===== src/rtl/keypad_pkg.sv =====
// Shared definitions for the 3x4 keypad scanner: key codes, matrix geometry,
// column index encoding, debounce state encoding and the scan accumulator.
package keypad_pkg;

   localparam int unsigned NUM_COLS = 3;
   localparam int unsigned NUM_ROWS = 4;
   localparam int unsigned CODE_W   = 4;

   typedef logic [CODE_W-1:0] key_code_t;

   localparam key_code_t KEY_0  = 4'd0;
   localparam key_code_t KEY_1  = 4'd1;
   localparam key_code_t KEY_2  = 4'd2;
   localparam key_code_t KEY_3  = 4'd3;
   localparam key_code_t KEY_4  = 4'd4;
   localparam key_code_t KEY_5  = 4'd5;
   localparam key_code_t KEY_6  = 4'd6;
   localparam key_code_t KEY_7  = 4'd7;
   localparam key_code_t KEY_8  = 4'd8;
   localparam key_code_t KEY_9  = 4'd9;
   localparam key_code_t NO_KEY = 4'hF;

   typedef enum logic [1:0] {
      COL_A = 2'd0,
      COL_B = 2'd1,
      COL_C = 2'd2
   } col_idx_t;

   typedef enum logic [1:0] {
      DB_IDLE    = 2'd0,
      DB_CAND    = 2'd1,
      DB_HELD    = 2'd2,
      DB_RELEASE = 2'd3
   } db_state_t;

   // hits saturates at 2: the scan only needs to know zero / one / many
   typedef struct packed {
      logic [1:0] hits;
      key_code_t  code;
   } scan_acc_t;

endpackage


===== src/rtl/keypad_col_decode.sv =====
// Combinational matrix-to-code table for one driven column.
//   col_idx  : column currently strobed
//   rows     : {row_g, row_f, row_e, row_d} as sampled
//   code_c   : code of the valid contact (NO_KEY if none)
//   hit_c    : at least one valid contact in this column
//   multi_c  : two or more valid contacts in this column
module keypad_col_decode
   import keypad_pkg::*;
(
   input  col_idx_t              col_idx,
   input  logic [NUM_ROWS-1:0]   rows,
   output key_code_t             code_c,
   output logic                  hit_c,
   output logic                  multi_c
);

   logic [NUM_ROWS-1:0] valid;

   function automatic key_code_t key_lookup(input col_idx_t c, input int r);
      key_code_t k;
      k = NO_KEY;
      case (c)
         COL_A: case (r) 0: k = KEY_1; 1: k = KEY_4; 2: k = KEY_7; default: k = NO_KEY; endcase
         COL_B: case (r) 0: k = KEY_2; 1: k = KEY_5; 2: k = KEY_8; default: k = KEY_0;  endcase
         COL_C: case (r) 0: k = KEY_3; 1: k = KEY_6; 2: k = KEY_9; default: k = NO_KEY; endcase
         default: k = NO_KEY;
      endcase
      return k;
   endfunction

   // Row g only forms a key under column b; (a,g) and (c,g) are masked out
   always_comb begin
      valid   = rows & {col_idx == COL_B, 3'b111};
      hit_c   = |valid;
      multi_c = |(valid & (valid - NUM_ROWS'(1)));
      code_c  = NO_KEY;
      for (int r = int'(NUM_ROWS) - 1; r >= 0; r--) begin
         if (valid[r]) code_c = key_lookup(col_idx, r);
      end
   end

endmodule


===== src/rtl/keypad_scanner.sv =====
// Keypad matrix scanner: strobes columns a/b/c in turn, samples rows at the end
// of each column's settle window, resolves one code per full scan (ghosting
// rejected) and debounces across scans into press/release events.
//   clk, reset          : clock, synchronous active-high reset
//   col_a/b/c           : column strobes (registered, one-hot outside reset)
//   row_d/e/f/g         : synchronised row senses
//   key_valid           : one-cycle pulse on debounced press
//   key_number          : code of held / last key
//   key_held            : high from press until debounced release
module keypad_scanner
   import keypad_pkg::*;
#(
   parameter int unsigned SETTLE_CYCLES  = 4,
   parameter int unsigned DEBOUNCE_SCANS = 3
)(
   input  logic              clk,
   input  logic              reset,
   output logic              col_a,
   output logic              col_b,
   output logic              col_c,
   input  logic              row_d,
   input  logic              row_e,
   input  logic              row_f,
   input  logic              row_g,
   output logic              key_valid,
   output logic [CODE_W-1:0] key_number,
   output logic              key_held
);

   localparam int unsigned SET_W = $clog2(SETTLE_CYCLES + 1);
   localparam int unsigned DB_W  = $clog2(DEBOUNCE_SCANS + 1);

   logic               active_q,     active_d;
   col_idx_t           col_idx_q,    col_idx_d;
   logic [SET_W-1:0]   settle_q,     settle_d;
   logic [2:0]         col_oh_q,     col_oh_d;
   scan_acc_t          acc_q,        acc_d;
   db_state_t          state_q,      state_d;
   logic [DB_W-1:0]    cnt_q,        cnt_d;
   key_code_t          cand_q,       cand_d;
   logic               key_valid_q,  key_valid_d;
   key_code_t          key_number_q, key_number_d;
   logic               key_held_q,   key_held_d;

   logic       sample_c;
   logic       scan_done_c;
   key_code_t  dec_code_c;
   logic       dec_hit_c;
   logic       dec_multi_c;
   scan_acc_t  acc_merged_c;
   key_code_t  scan_result_c;

   keypad_col_decode u_decode (
      .col_idx (col_idx_q),
      .rows    ({row_g, row_f, row_e, row_d}),
      .code_c  (dec_code_c),
      .hit_c   (dec_hit_c),
      .multi_c (dec_multi_c)
   );

   // Column sequencer: first post-reset cycle starts column a
   always_comb begin
      active_d    = active_q;
      col_idx_d   = col_idx_q;
      settle_d    = settle_q;
      col_oh_d    = col_oh_q;
      sample_c    = 1'b0;
      scan_done_c = 1'b0;
      if (!active_q) begin
         active_d  = 1'b1;
         col_idx_d = COL_A;
         settle_d  = '0;
         col_oh_d  = 3'b001;
      end else if (settle_q == SET_W'(SETTLE_CYCLES - 1)) begin
         sample_c = 1'b1;
         settle_d = '0;
         case (col_idx_q)
            COL_A:   begin col_idx_d = COL_B; col_oh_d = 3'b010; end
            COL_B:   begin col_idx_d = COL_C; col_oh_d = 3'b100; end
            default: begin col_idx_d = COL_A; col_oh_d = 3'b001; scan_done_c = 1'b1; end
         endcase
      end else begin
         settle_d = settle_q + SET_W'(1);
      end
   end

   // Scan accumulator: exactly one valid contact per scan yields a code
   always_comb begin
      acc_merged_c = acc_q;
      if (sample_c) begin
         if (dec_multi_c) begin
            acc_merged_c.hits = 2'd2;
         end else if (dec_hit_c) begin
            acc_merged_c.hits = (acc_q.hits == 2'd0) ? 2'd1 : 2'd2;
            acc_merged_c.code = dec_code_c;
         end
      end
      scan_result_c = (acc_merged_c.hits == 2'd1) ? acc_merged_c.code : NO_KEY;
      acc_d         = scan_done_c ? '0 : acc_merged_c;
   end

   // Debounce FSM, advanced only on scan results
   always_comb begin
      state_d      = state_q;
      cnt_d        = cnt_q;
      cand_d       = cand_q;
      key_valid_d  = 1'b0;
      key_number_d = key_number_q;
      key_held_d   = key_held_q;
      if (scan_done_c) begin
         case (state_q)
            DB_IDLE: begin
               if (scan_result_c != NO_KEY) begin
                  if (DEBOUNCE_SCANS <= 1) begin
                     state_d      = DB_HELD;
                     cnt_d        = '0;
                     key_valid_d  = 1'b1;
                     key_number_d = scan_result_c;
                     key_held_d   = 1'b1;
                  end else begin
                     state_d = DB_CAND;
                     cand_d  = scan_result_c;
                     cnt_d   = DB_W'(1);
                  end
               end
            end
            DB_CAND: begin
               if (scan_result_c == NO_KEY) begin
                  state_d = DB_IDLE;
                  cnt_d   = '0;
               end else if (scan_result_c == cand_q) begin
                  if (cnt_q == DB_W'(DEBOUNCE_SCANS - 1)) begin
                     state_d      = DB_HELD;
                     cnt_d        = '0;
                     key_valid_d  = 1'b1;
                     key_number_d = scan_result_c;
                     key_held_d   = 1'b1;
                  end else begin
                     cnt_d = cnt_q + DB_W'(1);
                  end
               end else begin
                  cand_d = scan_result_c;
                  cnt_d  = DB_W'(1);
               end
            end
            DB_HELD: begin
               if (scan_result_c == NO_KEY) begin
                  if (DEBOUNCE_SCANS <= 1) begin
                     state_d    = DB_IDLE;
                     key_held_d = 1'b0;
                  end else begin
                     state_d = DB_RELEASE;
                     cnt_d   = DB_W'(1);
                  end
               end
            end
            default: begin
               if (scan_result_c != NO_KEY) begin
                  state_d = DB_HELD;
                  cnt_d   = '0;
               end else if (cnt_q == DB_W'(DEBOUNCE_SCANS - 1)) begin
                  state_d    = DB_IDLE;
                  cnt_d      = '0;
                  key_held_d = 1'b0;
               end else begin
                  cnt_d = cnt_q + DB_W'(1);
               end
            end
         endcase
      end
   end

   always_ff @(posedge clk) begin
      if (reset) begin
         active_q     <= 1'b0;
         col_idx_q    <= COL_A;
         settle_q     <= '0;
         col_oh_q     <= '0;
         acc_q        <= '0;
         state_q      <= DB_IDLE;
         cnt_q        <= '0;
         cand_q       <= NO_KEY;
         key_valid_q  <= 1'b0;
         key_number_q <= '0;
         key_held_q   <= 1'b0;
      end else begin
         active_q     <= active_d;
         col_idx_q    <= col_idx_d;
         settle_q     <= settle_d;
         col_oh_q     <= col_oh_d;
         acc_q        <= acc_d;
         state_q      <= state_d;
         cnt_q        <= cnt_d;
         cand_q       <= cand_d;
         key_valid_q  <= key_valid_d;
         key_number_q <= key_number_d;
         key_held_q   <= key_held_d;
      end
   end

   assign col_a      = col_oh_q[0];
   assign col_b      = col_oh_q[1];
   assign col_c      = col_oh_q[2];
   assign key_valid  = key_valid_q;
   assign key_number = key_number_q;
   assign key_held   = key_held_q;

endmodule


===== config.mk =====
export PLATFORM = ihp-sg13g2
export DESIGN_NAME = keypad_scanner
export DESIGN_NICKNAME = d
export VERILOG_FILES = /design/src/rtl/keypad_pkg.sv /design/src/rtl/keypad_col_decode.sv /design/src/rtl/keypad_scanner.sv
export SDC_FILE = /design/constraint.sdc
export NUM_CORES = 1
export LEC_CHECK = 0
export ABC_AREA = 1
export BUFFER_PORTS_ARGS = -buffer_cell sg13g2_buf_4
export CORE_ASPECT_RATIO = 0.5
export CORE_UTILIZATION = 25
export CTS_CLUSTER_DIAMETER = 30
export DETAILED_ROUTE_END_ITERATION = 8
export PLACE_DENSITY = 0.52
export SETUP_SLACK_MARGIN = 0.5
export SYNTH_ARGS = -nofsm -noshare
export SYNTH_HDL_FRONTEND = slang
export SYNTH_SLANG_ARGS = --single-unit

===== constraint.sdc =====
create_clock -name clk -period 4.6 [get_ports clk]
set_clock_uncertainty 0.15 [all_clocks]
set_input_delay 0.92 -clock clk [delete_from_list [all_inputs] [get_ports clk]]
set_output_delay 0.92 -clock clk [all_outputs]
set_load 0.005 [all_outputs]

# == Word-level counts from Yosys, hierarchy flattened ==
# Cells that the tools add are included.
# Widths: inputs -> output; s select.
# totals
ff_bits,29
wordCells,110
out_inout_bits,9
in_bits,6
# op_classes
n_mux,49
reduce_logical,18
eq_ne,19
addsub,3
bitwise_logic,8
# ops
op,n
$mux 4,10
$pmux 4 s3,3
$mux 2,14
$mux 1,14
$mux 6,2
$pmux 2 s3,2
$reduce_and 6->1,2
$ne 2x2->1 const B,5
$reduce_and 5->1,2
$and 4x4->4,2
$pmux 4 s2,1
$reduce_or 2->1,4
$reduce_or 4->1,2
$eq 2x1->1 const B,3
$eq 2x2->1 const B,3
$logic_not 2->1,3
$ne 3x3->1 const B,2
$not 1->1,6
$pmux 3 s2,1
$reduce_or 5->1,1
$eq 4x4->1,1
$eq 4x4->1 const B,1
$ne 2x1->1 const B,2
$ne 4x4->1 const B,1
10 further kinds,10

# == Depth between registers and ports, before layout ==
# Gate-level depths: netlist (run 1).
# depth
word_depth,15
ltp_mapped,18
ltp_nobuf,18

# == Hierarchy ==
# Synthesis (run 1) repeated with hierarchy kept, for this count alone.
# hier_totals
cells_unflattened,228
hier_area_um2,2984.7
# modules_own_cells
module,instances,area_per_inst_um2,cells_each,seq_area_each_um2
keypad_scanner,1,2692.6,191,1322.7
keypad_col_decode,1,292.1,37,0.0

# == Least setup slack after synthesis (run 1) ==
# No wires, ideal clock.
# synth_timing
path_kind,input -> register
from,input port row_g
to,register key_number_q[0] (netlist: key_number[0])
arrival_ps,2105
t_required_ps,4324
cell_stages,14
slack_ps,2219
path_buffers,0
setup_time_ps,126
path_cell_list,nand3_1 nand2_2 nand2_2 nand2_2 nand3_1 nor2b_2 nand2_2 xnor2_1 nor3_2 inv_2 nor2_2 nand2_2 nor2_1 nor3_1
# synth_between
elab_chain_len,12
elab_cells_between_ends,19
classes_between,1 x add/sub; 3 x eq/ne; 9 x mux; 3 x bitwise; 3 x reduce/logical
# synth_rtl
element,line_no,rtl
from (decl),keypad_scanner.sv:24,"input logic row_g,"
$and 4x4->4 *,keypad_col_decode.sv:33,"valid = rows & {col_idx == COL_B, 3'b111};"
branches (longest 6 deep; another with $sub 4x1->4),-,
$mux 6 *,keypad_scanner.sv:90,if (sample_c) begin
$mux 4 *,keypad_scanner.sv:98,scan_result_c = (acc_merged_c.hits == 2'd1) ? acc_merged_c.code : NO_KEY;
$eq 4x4->1,keypad_scanner.sv:128,if (scan_result_c == NO_KEY) begin
$not 1->1 (no line),-,
$reduce_and 5->1 (no line),-,
to (signal assigned),keypad_scanner.sv:196,key_number_q <= key_number_d;
to (decl),keypad_scanner.sv:42,"key_code_t key_number_q, key_number_d;"
# Mark *: on every way between the ends.
# A chain may end at the register's enable or synchronous reset.

# == Worst setup path after layout (run 1) ==
# Same ends and word-level chain as after synthesis.

==> results by group, run 1 <==
Status
  – Outcome: finished, final reports clean

Cells and area
  – Area grow syn2layout: 17.38%
  – Layout fillers: 805
  – Non-Filler Instances: 268
  – Commonest non-fill, non-tap cell in the layout: nand2_1
  – Nets: 275
  – Share of layout cells above drive strength 1: 17.54%
  – Most frequent cells in the layout: nand2_1 (41), nor2_1 (34), dfrbpq_1 (27), tiehi (27), inv_1 (23)
  – # diodes: 0
  – Finished Cell Area: 0.003480 mm²

Global route
  – Antenna violations before repair: 0
  – First-pass GRT wire length: 8114 µm
  – GRT overflow: 0
  – Number of global-route vias before repair: 1,414
  – Global-route usage over all layers: 3.310%
  – Largest net degree at the start of global routing: 9

Logic synthesis
  – Cell count after synthesis: 222
  – Post-Syn Area: 0.002965 mm²
  – Synthesized flop and latch total: 27
  – Seq/Total Area, Yosys: 44.61%
  – YS warnings: 1
  – Distinct cell type count after synthesis: 22
  – Synth area leaders: dfrbpq_1 (45%), nand2_1 (10%), nor2_1 (8.3%)
  – Yosys top cell area share: 44.61%
  – Average size of a mapped cell: 13.35 µm²
  – Synth area leader: dfrbpq_1

STA
  – Worst slew pin tran: 245.6 ps
  – Setup violators final: 0
  – Pins over their fanout limit: 0
  – Tmin final: 2578 ps
  – Fin. Hold Viols: 0
  – Fmax: 387.8 MHz
  – Unrepaired setup endpoints after global routing: no
  – Fin crit share: 56.05%
  – Hold_ws: 130.7 ps
  – Pins over their slew limit: 0
  – Fin Setup TNS: 0 ps
  – Max-slew headroom: 90.21%

Drt
  – DRT iter0 DRCs: 85
  – Pre-antenna DRT Iters: 4
  – Final wirelength: 4797 µm
  – WL Metal4: 52 µm
  – Wire per inst: 17.90 µm
  – Metal2 wire length: 2593 µm
  – Vias: 1,389
  – Vias/cell: 5.183
  – Metal3 WL: 2151 µm
  – Drc violations: 0
  – Post-route ant nets: 0

Die
  – Well Taps: 0
  – Initial Util: 25.53%
  – Io pins: 15
  – Row count: 20
  – DIE AREA: 0.02117 mm²
  – Core area: 0.01161 mm²
  – Height of the die: 112.0 µm
  – Die width: 189.0 µm

CTS
  – Skew-Pair Late Insertion Delay: 140 ps
  – CTS buffer count: 5
  – Reg clk slew, reported paths: 30 ps
  – Clk root buf: buf_8
  – Clock sink count: 27
  – Post-CTS Hold Fix Bufs: 0
  – CTS tree: done
  – Setup bufs post-CTS: 0
  – Clock Path Buffers: 2
  – CTS resizes: 0
  – H-Tree Depth: 2

Placed design
  – Cell area after placement: 0.003357 mm²
  – DP Cell Count: 262
  – Routability cong.: 0.4605
  – Post-DP HPWL: 3883 µm
  – Input/output buffers: 14

Worst setup path
  – Critical Path Start Type: input port
  – CP max FO: 6
  – Worst EP required: 4470 ps
  – CP endpoint kind: flop
  – Crit path DAT: 2450 ps
  – Crit Path Category: input port to flop

Power and ir drop
  – Share of power burned in registers: 66.4%
  – Clock power share: 29.4%
  – Peak supply drop: 2.008 mV
  – Total internal power: 0.4026 mW
  – Sw Ratio: 15.16%
  – Psw: 0.07203 mW
  – Leakage power: 517.9 nW
  – Pwr dens: 136.5 mW/mm²
  – Combinational share of power: 4.3%

Job
  – Maxcap violations: 0

Worst hold path
  – Min-delay worst type: flop to flop
## worst max-delay path: stages
cell and delay [ps]:
buf_4 70, nand3_1 150, nand2_2 80, nand2_2 80, nand2_2 50, nand3_1 90, nor2b_2 140, nand2_2 140
xnor2_1 130, nor3_2 160, inv_2 50, nor2_2 120, nand2_2 120, nor2_1 90, nor3_1 60
## cells by family after synthesis
logic type / share of synthesized area, %
simple gates: 40.64
compound gates: 8.384
flops: 44.61
buf+inv: 5.141
xor+xnor: 0.9792
other cells: 0.2448
## metal layers
| metal | GRT usage (%) | part of all wire (%) | up-vias |
|---|---|---|---|
| Metal1 | - | - | 796 |
| Metal2 | 8.152 | 54 | 581 |
| Metal3 | 5.440 | 45 | 12 |
| Metal4 | 0 | 1.1 | 0 |
| Metal5 | 0 | 0 | - |
## sequential cells by signal, summed over array words and instances, names as in the netlist
signal and cells:
key_held 1, acc_q 6, cnt_q 2, key_valid 1, active_q 1, settle_q 3
cand_q 4, col_oh_q 1, state_q 2, key_number 4, col_idx_q 2
## metrics by stage
step / total power, mW / utilization [%] / setup WS, ps
6_report: 0.4751 / 29.97 / 2022
5_1_grt: 0.4940 / 29.97 / 1842
4_1_cts: 0.4807 / 29.97 / 2017
3_5_place_dp: 0.3385 / 28.91 / 1870
3_3_place_gp: 0.3382 / 28.91 / 1872
2_1_floorplan: 0.3312 / - / 2219
## worst paths after layout
check,end,depth (start not counted),start,slack (ps)
max,key_number[0],15,row_g,2020
min,settle_q[0],1,settle_q[0],130
max reg2reg,key_number[0],15,col_idx_q[1],2530
min reg2reg,settle_q[0],1,settle_q[0],130
## final cells by class
class	instances	area (µm²)	share of cell area, %
Tie cell	27	196.0	5.631
Clock buffer	5	117.9	3.389
Clock inverter	1	5.443	0.1564
Multi-Input combinational cell	169	1482	42.60
Inverter	24	145.2	4.171
Sequential cell	27	1323	38.01
Timing Repair Buffer	15	210.5	6.048
## synthesized netlist by cell type
cell type	count
tiehi	1
nor2b_2	2
dfrbpq_1	27
nand2b_1	6
a21oi_1	17
xor2_1	1
xnor2_1	1
buf_1	1
and3_1	1
a21o_1	1
nor3_2	3
nand3_1	17
nor3_1	8
nand2_1	41
inv_2	1
nor2_1	34
inv_8	1
nor2b_1	7
inv_1	22
nor2_2	6
nand2_2	15
o21ai_1	9
## power groups by stage
stage	clock network [mW]	logic (mW)	registers, mW
global route	0.156	0.0232	0.315
floorplan	0	0.0131	0.318
finish	0.140	0.0203	0.315
detailed placement	0	0.0202	0.318
CTS	0.145	0.0202	0.315
global placement	0	0.0199	0.318
Note: power is estimated with default switching activity, not from simulation.
==> inputs of run 2 (changes only) <==
--- a/config.mk
+++ b/config.mk
@@ -5,13 +5,13 @@
 export SDC_FILE = /design/constraint.sdc
 export NUM_CORES = 1
 export LEC_CHECK = 0
-export ABC_AREA = 1
+export ABC_AREA = 0
 export BUFFER_PORTS_ARGS = -buffer_cell sg13g2_buf_4
 export CORE_ASPECT_RATIO = 0.5
 export CORE_UTILIZATION = 25
 export CTS_CLUSTER_DIAMETER = 30
 export DETAILED_ROUTE_END_ITERATION = 8
-export PLACE_DENSITY = 0.52
+export PLACE_DENSITY = 0.53
 export SETUP_SLACK_MARGIN = 0.5
 export SYNTH_ARGS = -nofsm -noshare
 export SYNTH_HDL_FRONTEND = slang
==> constraint.sdc (replaced) <==
create_clock -name clk -period 2.3 [get_ports clk]
set_clock_uncertainty 0.15 [all_clocks]
set_input_delay 0.46 -clock clk [delete_from_list [all_inputs] [get_ports clk]]
set_output_delay 0.46 -clock clk [all_outputs]
set_load 0.005 [all_outputs]
==> run 2 against run 1 <==
  * Total power rose by 110%
  * Critical path depth decreased by 3
  * Die area increased by 3.1%
  * Setup slack lost 1900 ps
  * Largest power group unchanged
==> results by group, run 2 <==
Global route
  – Largest net degree at the start of global routing: 9 (unchanged)
  – Metal3 usage: 6.039% (was 5.440%)
  – Metal2 Track Usage GR: 10.42% (was 8.152%)
  – Grt peak-use layer: Metal2 (unchanged)
  – Number of global-route vias before repair: 1,665 (was 1,414)
  – Metal4 Track Usage GR: 0% (unchanged)
  – Antenna violations before repair: 0 (unchanged)
  – Global-route usage over all layers: 3.974% (was 3.310%)
  – GRT overflow: 0 (unchanged)
  – First-pass GRT wire length: 10,010 µm (was 8114 µm)

CTS
  – Clock sink count: 27 (unchanged)
  – Clk root buf: buf_8 (unchanged)
  – Skew-Pair Late Insertion Delay: 150 ps (was 140 ps)
  – H-Tree Depth: 2 (unchanged)
  – Reg clk slew, reported paths: 30 ps (about the same)
  – Post-CTS Hold Fix Bufs: 0 (unchanged)
  – CTS tree: done (unchanged)
  – CTS buffer count: 5 (unchanged)
  – Clock Path Buffers: 2 (unchanged)

Cells and area
  – Nets: 315 (was 275)
  – Share of layout cells above drive strength 1: 15.58% (was 17.54%)
  – Finished Cell Area: 0.004200 mm² (was 0.003480 mm²)
  – Area grow syn2layout: 36.10% (was 17.38%)
  – # diodes: 0 (unchanged)
  – Largest register by flop count: acc_q (unchanged)
  – Layout fillers: 793 (was 805)
  – Most frequent cells in the layout: buf_1 (55), dfrbpq_1 (27), tiehi (27) (was nand2_1 (41), nor2_1 (34), dfrbpq_1 (27), tiehi (27), inv_1 (23))
  – Commonest non-fill, non-tap cell in the layout: buf_1 (was nand2_1)
  – Fin util: 35.51% (was 29.97%)
  – Largest register FFs: 6 (unchanged)

Die
  – Well Taps: 0 (unchanged)
  – Die width: 192.1 µm (was 189.0 µm)
  – Core area: 0.01183 mm² (was 0.01161 mm²)
  – Initial Util: 26.09% (was 25.53%)
  – Row count: 20 (unchanged)
  – Height of the die: 113.6 µm (was 112.0 µm)
  – Io pins: 15 (unchanged)
  – DIE AREA: 0.02182 mm² (was 0.02117 mm²)

Logic synthesis
  – Distinct cell type count after synthesis: 35 (was 22)
  – Cell count after synthesis: 206 (was 222)
  – XOR/XNOR Fraction of Synth Area: 2.352% (was 0.9792%)
  – Most frequent cells after synthesis: dfrbpq_1 (27), nor2_1 (24), a21oi_1 (18) (was nand2_1 (41), nor2_1 (34), dfrbpq_1 (27))
  – Synth area leaders: dfrbpq_1 (43%), nor2_1 (5.6%), a21oi_1 (5.3%) (was dfrbpq_1 (45%), nand2_1 (10%), nor2_1 (8.3%))
  – Average size of a mapped cell: 14.98 µm² (was 13.35 µm²)
  – Count leader, synth: dfrbpq_1 (was nand2_1)
  – Simple logic cell fraction of the synthesized area: 32.45% (was 40.64%)
  – Post-synthesis compound-gate area fraction: 13.17% (was 8.384%)
  – Seq/Total Area, Yosys: 42.86% (was 44.61%)
  – Yosys top cell area share: 42.86% (was 44.61%)
  – YS warnings: 1 (unchanged)
  – Largest family of logic cells by synthesized area: simple AND/OR/NAND/NOR gates (unchanged)
  – Multiplexer share of the synthesized area: 4.703% (was 0%)
  – Synthesized flop and latch total: 27 (unchanged)
  – Post-Syn Area: 0.003086 mm² (was 0.002965 mm²)
  – Synth area leader: dfrbpq_1 (unchanged)
  – Main synth FF type: dfrbpq_1 (unchanged)

Worst setup path
  – CP endpoint kind: flop (unchanged)
  – Worst EP required: 2180 ps (was 4470 ps)
  – Crit Path Category: input port to flop (unchanged)
  – Crit path DAT: 2010 ps (was 2450 ps)
  – Critical Path Start Type: input port (unchanged)
  – CP max FO: 5 (was 6)

Worst hold path
  – Min-delay worst type: flop to flop (unchanged)

Drt
  – Post-route ant nets: 0 (unchanged)
  – Pre-antenna DRT Iters: 4 (unchanged)
  – Vias: 1,737 (was 1,389)
  – DRT iter0 DRCs: 70 (was 85)
  – Final wirelength: 6273 µm (was 4797 µm)
  – Vias/cell: 5.640 (was 5.183)
  – Wire per inst: 20.37 µm (was 17.90 µm)
  – Drc violations: 0 (unchanged)

Power and ir drop
  – Power Total: 0.9762 mW (was 0.4751 mW)
  – Leakage power: 493.2 nW (was 517.9 nW)
  – Pwr dens: 232.4 mW/mm² (was 136.5 mW/mm²)
  – Peak supply drop: 1.824 mV (was 2.008 mV)

STA
  – Fmax: 469.8 MHz
  – Max-slew headroom: 91.79% (was 90.21%)
  – Fin crit share: 92.55%
  – Unrepaired setup endpoints after global routing: yes (was no)
  – Setup ws final: 171.4 ps (was 2022 ps)
  – Pins over their slew limit: 0 (unchanged)
  – Worst slew pin tran: 205.8 ps (was 245.6 ps)
  – Fin. Hold Viols: 0 (unchanged)
  – Tmin final: 2129 ps
  – Fin Setup TNS: 0 ps (unchanged)
  – Pins over their fanout limit: 0 (unchanged)
  – Setup violators final: 0 (unchanged)

Placed design
  – Routability cong.: 0.4511 (was 0.4605)
  – Worst slack at placement: -8.981 ps (was 1870 ps)
  – Cell area after placement: 0.003707 mm² (was 0.003357 mm²)
  – Input/output buffers: 14 (unchanged)
  – Post-DP HPWL: 4590 µm (was 3883 µm)

Job
  – Maxcap violations: 0 (unchanged)

Status
  – Outcome: finished, final reports clean (unchanged)
run 2: cell count changes after synthesis, moves of 5 or more:
cell | before | now
nor4_1 | 0 | 5
and2_1 | 0 | 7
mux2_1 | 0 | 8
nand3_1 | 17 | 11
nand2_2 | 15 | 1
buf_1 | 1 | 6
a221oi_1 | 0 | 7
nand2_1 | 41 | 14
nor2_1 | 34 | 24
inv_1 | 22 | 10
or2_1 | 0 | 7
nor2_2 | 6 | 1
nand3b_1 | 0 | 5
run 2: report_power, final:
group	switching [mW]	internal, mW
registers	0.00187	0.629
logic	0.0334	0.0309
clock network	0.119	0.162
run 2: critical path, cell delays in order:
cell and delay, ps:
buf_16 60, nor3_2 170, nand2_2 120, and4_1 120
a221oi_1 180, buf_4 170, xor2_1 110, nand4_1 100
nand3_1 130, buf_1 100, nand4_1 140, mux2_1 170
run 2: through the flow:
| step | cells | hold slack, ps |
|---|---|---|
| finish | 308 | 118.6 |
| global route | 308 | 137.8 |
| CTS | 297 | 124.3 |
| detailed placement | 277 | 114.7 |
| global placement | 277 | 116.4 |
| floorplan | 232 | 102.1 |
run 2: repair_timing:
| action | CTS | global route |
|---|---|---|
| setup buffers | 14 | 11 |
| pin swaps | 13 | 17 |
| setup endpoints to repair | 14 | 14 |
| gates resized for setup | 10 | 14 |
run 2: layer usage:
layer	routed length, µm	vias to the layer above	share of wire (%)
Metal1	-	926	-
Metal2	3316	759	53
Metal3	2697	52	43
Metal4	258	0	4.1
Metal5	0	-	0
run 2: kinds of logic (layout without fill, tap and decap cells):
kind of cell           Yosys count  after routing
buffers and inverters           19             95
multiplexers                     8              8
AND/OR/NAND/NOR                107            107
XOR/XNOR                         5              5
flip-flops                      27             27
AO/OA/AOI/OAI                   39             39
other                            1             27
run 2: area by class of cell:
class / instances / area, µm² / area share, %
Sequential cell: 27 / 1323 / 31.49
Clock buffer: 5 / 117.9 / 2.808
Clock inverter: 1 / 5.443 / 0.1296
Multi-Input combinational cell: 159 / 1689 / 40.22
Tie cell: 27 / 196.0 / 4.665
Timing Repair Buffer: 79 / 814.7 / 19.40
Inverter: 10 / 54.43 / 1.296
run 2: final timing paths:
| check | startpoint | end | slack [ps] | cells past startpoint |
|---|---|---|---|---|
| max | row_f | key_number[3] | 170 | 12 |
| min | settle_q[2] | settle_q[2] | 120 | 1 |
| min reg2reg | settle_q[2] | settle_q[2] | 120 | 1 |
| max reg2reg | settle_q[0] | cand_q[2] | 280 | 12 |
==> inputs of run 3 (changes only) <==
--- a/config.mk
+++ b/config.mk
@@ -7,11 +7,11 @@
 export LEC_CHECK = 0
 export ABC_AREA = 0
 export BUFFER_PORTS_ARGS = -buffer_cell sg13g2_buf_4
-export CORE_ASPECT_RATIO = 0.5
-export CORE_UTILIZATION = 25
+export CORE_UTILIZATION = 54
 export CTS_CLUSTER_DIAMETER = 30
+export CTS_CLUSTER_SIZE = 8
 export DETAILED_ROUTE_END_ITERATION = 8
-export PLACE_DENSITY = 0.53
+export PLACE_DENSITY = 0.9
 export SETUP_SLACK_MARGIN = 0.5
 export SYNTH_ARGS = -nofsm -noshare
 export SYNTH_HDL_FRONTEND = slang
==> run 3 against run 2 <==
  * Cell count unchanged
  * Setup slack worse by 110 ps
  * Combinational power grew 6.2%
  * Wire length rose by 17%
  * Maximum frequency decreased by 5.1%
  * Total power decreased by 9.8%
  * Sequential power about the same
  * Global-route usage increased by 4.0 points
  * Clock-buffer cell count is the same
  * Register-to-register slack worse by 170 ps
  * Critical path depth increased by 3
  * First-iteration DRC count rose to 3.0 times the previous value
  * Highest routed layer is now Metal5
==> results by group, run 3 (synthesis results as in run 2) <==
STA
  – Setup violators final: 0 (unchanged)
  – Tmin final: 2243 ps (was 2129 ps)
  – Pins over their slew limit: 0 (unchanged)
  – Pins over their fanout limit: 0 (unchanged)
  – Worst slew pin tran: 235.9 ps (was 205.8 ps)
  – Fin crit share: 97.53% (was 92.55%)
  – Unrepaired setup endpoints after global routing: yes (unchanged)
  – Max-slew headroom: 90.59% (was 91.79%)
  – Fin. Hold Viols: 0 (unchanged)
  – Setup ws final: 56.77 ps (was 171.4 ps)
  – Fmax: 445.8 MHz (was 469.8 MHz)
  – Fin Setup TNS: 0 ps (unchanged)

Placed design
  – DP Cell Count: 268 (was 277)
  – Input/output buffers: 14 (unchanged)
  – Worst slack at placement: -61.39 ps (was -8.981 ps)
  – Routability cong.: 0.4635 (was 0.4511)
  – Post-DP HPWL: 4100 µm (was 4590 µm)
  – Cell area after placement: 0.003632 mm² (was 0.003707 mm²)

Worst hold path
  – Min-delay worst type: flop to flop (unchanged)
  – Hold path depth: 1 (unchanged)

Power and ir drop
  – Power Total: 0.8804 mW (was 0.9762 mW)
  – Pwr dens: 210.7 mW/mm² (was 232.4 mW/mm²)
  – Peak supply drop: 4.157 mV (was 1.824 mV)
  – Leakage power: 102.8 nW (was 493.2 nW)

Global route
  – Number of global-route vias before repair: 1,816 (was 1,665)
  – GRT overflow: 0 (unchanged)
  – First-pass GRT wire length: 10,900 µm (was 10,010 µm)
  – Antenna violations before repair: 0 (unchanged)
  – Global-route usage over all layers: 7.958% (was 3.974%)
  – Largest net degree at the start of global routing: 9 (unchanged)

Worst setup path
  – Worst EP required: 2220 ps (was 2180 ps)
  – CP cell instances: buf_16 -> nand3b_1 -> buf_2 -> buf_8 -> nand2_2 -> and4_1 -> a221oi_1 -> buf_2 -> xor2_1 -> nand4_1 -> nand3_1 -> buf_1 -> nand4_1 -> buf_1 -> a21oi_2 (was buf_16 -> nor3_2 -> nand2_2 -> and4_1 -> a221oi_1 -> buf_4 -> xor2_1 -> nand4_1 -> nand3_1 -> buf_1 -> nand4_1 -> mux2_1)
  – Largest stage delay, worst path: 180 ps (about the same)
  – Crit Path Category: input port to flop (unchanged)
  – CP max FO: 5 (unchanged)
  – Critical Path Start Type: input port (unchanged)
  – Crit path DAT: 2170 ps (was 2010 ps)
  – CP endpoint kind: flop (unchanged)
  – R2R depth: 14 (was 12)
  – Slowest stage cell, crit path: a221oi_1 (unchanged)

CTS
  – Reg clk slew, reported paths: 50 ps (was 30 ps)
  – CTS buffer count: 5 (unchanged)
  – Clock sink count: 27 (unchanged)
  – Clk root buf: buf_4 (was buf_8)
  – Skew-Pair Late Insertion Delay: 200 ps (was 150 ps)
  – Clock Path Buffers: 2 (unchanged)
  – CTS tree: done (unchanged)
  – Post-CTS Hold Fix Bufs: 0 (unchanged)
  – H-Tree Depth: 2 (unchanged)

Die
  – Die width: 110.6 µm (was 192.1 µm)
  – Core area: 0.005378 mm² (was 0.01183 mm²)
  – Well Taps: 0 (unchanged)
  – Row count: 19 (was 20)
  – DIE AREA: 0.01223 mm² (was 0.02182 mm²)
  – Io pins: 15 (unchanged)
  – Initial Util: 57.39% (was 26.09%)
  – Height of the die: 110.6 µm (was 113.6 µm)

Drt
  – Metal2 wire length: 3792 µm (was 3316 µm)
  – WL Metal4: 868 µm (was 258 µm)
  – Drc violations: 0 (unchanged)
  – Pre-antenna DRT Iters: 4 (unchanged)
  – Vias: 1,963 (was 1,737)
  – Metal3 WL: 2657 µm (was 2697 µm)
  – Final wirelength: 7325 µm (was 6273 µm)
  – DRT iter0 DRCs: 211 (was 70)
  – Post-route ant nets: 0 (unchanged)
  – Vias/cell: 6.373 (was 5.640)
  – Wire per inst: 23.78 µm (was 20.37 µm)

Cells and area
  – Largest register FFs: 6 (unchanged)
  – Most frequent cells in the layout: buf_1 (53), tiehi (27), dfrbpq_1 (24) (was buf_1 (55), dfrbpq_1 (27), tiehi (27))
  – Largest register by flop count: acc_q (unchanged)
  – Multi-input logic area: 0.001695 mm² (was 0.001689 mm²)
  – Non-Filler Instances: 308 (unchanged)
  – Area occupied by registers: 0.001328 mm² (was 0.001323 mm²)
  – Nets: 315 (unchanged)
  – Layout fillers: 225 (was 793)
  – # diodes: 0 (unchanged)
  – Share of layout cells above drive strength 1: 17.21% (was 15.58%)
  – Area grow syn2layout: 35.39% (was 36.10%)
  – Commonest non-fill, non-tap cell in the layout: buf_1 (unchanged)
  – Finished Cell Area: 0.004179 mm² (was 0.004200 mm²)

Job
  – Maxcap violations: 0 (unchanged)

Status
  – Outcome: finished, final reports clean (unchanged)
[run 3: repair_timing]
item,CTS,global route
endpoints found under the setup margin,14,14
setup buffers,24,10
resized for setup,26,8
pin swaps,22,13
[run 3: area by class of cell]
class | instances | share of cell area [%]
Clock buffer | 5 | 1.737
Multi-Input combinational cell | 159 | 40.56
Clock inverter | 1 | 0.1303
Tie cell | 27 | 4.690
Timing Repair Buffer | 79 | 19.80
Inverter | 10 | 1.303
Sequential cell | 27 | 31.78
[run 3: metal layers]
layer	vias to the layer above	share of wire, %	global-route usage (%)
Metal5	-	0.068	0
Metal4	2	12	0.9854
Metal3	143	36	10.15
Metal2	892	52	22.51
Metal1	926	-	-
[run 3: through the flow]
step	hold WS, ps	util [%]
after global routing	150.3	77.70
after detailed placement	126.7	67.54
after floorplan	102.1	-
final	134.8	77.70
after global placement	111.8	67.54
after CTS	135.4	75.67
[run 3: critical path, delay by kind of cell]
kind                      cells  cell delay (ps)
AOI/OAI and AO/OA             2              240
buffers and inverters         6              610
xor gates and xnor gates      1              140
and+or+nand+nor               6              720
[run 3: final timing paths]
kind	to	slack, ps	startpoint
max reg2reg	key_held	110	col_idx_q[1]
max	key_held	60	row_g
min	settle_q[0]	130	settle_q[0]
min reg2reg	settle_q[0]	130	settle_q[0]
[run 3: where the power goes]
group	total, mW	switching (mW)	internal (mW)
Clock	0.184	0.102	0.0819
Combinational	0.0683	0.0374	0.0309
Sequential	0.628	0.00231	0.626
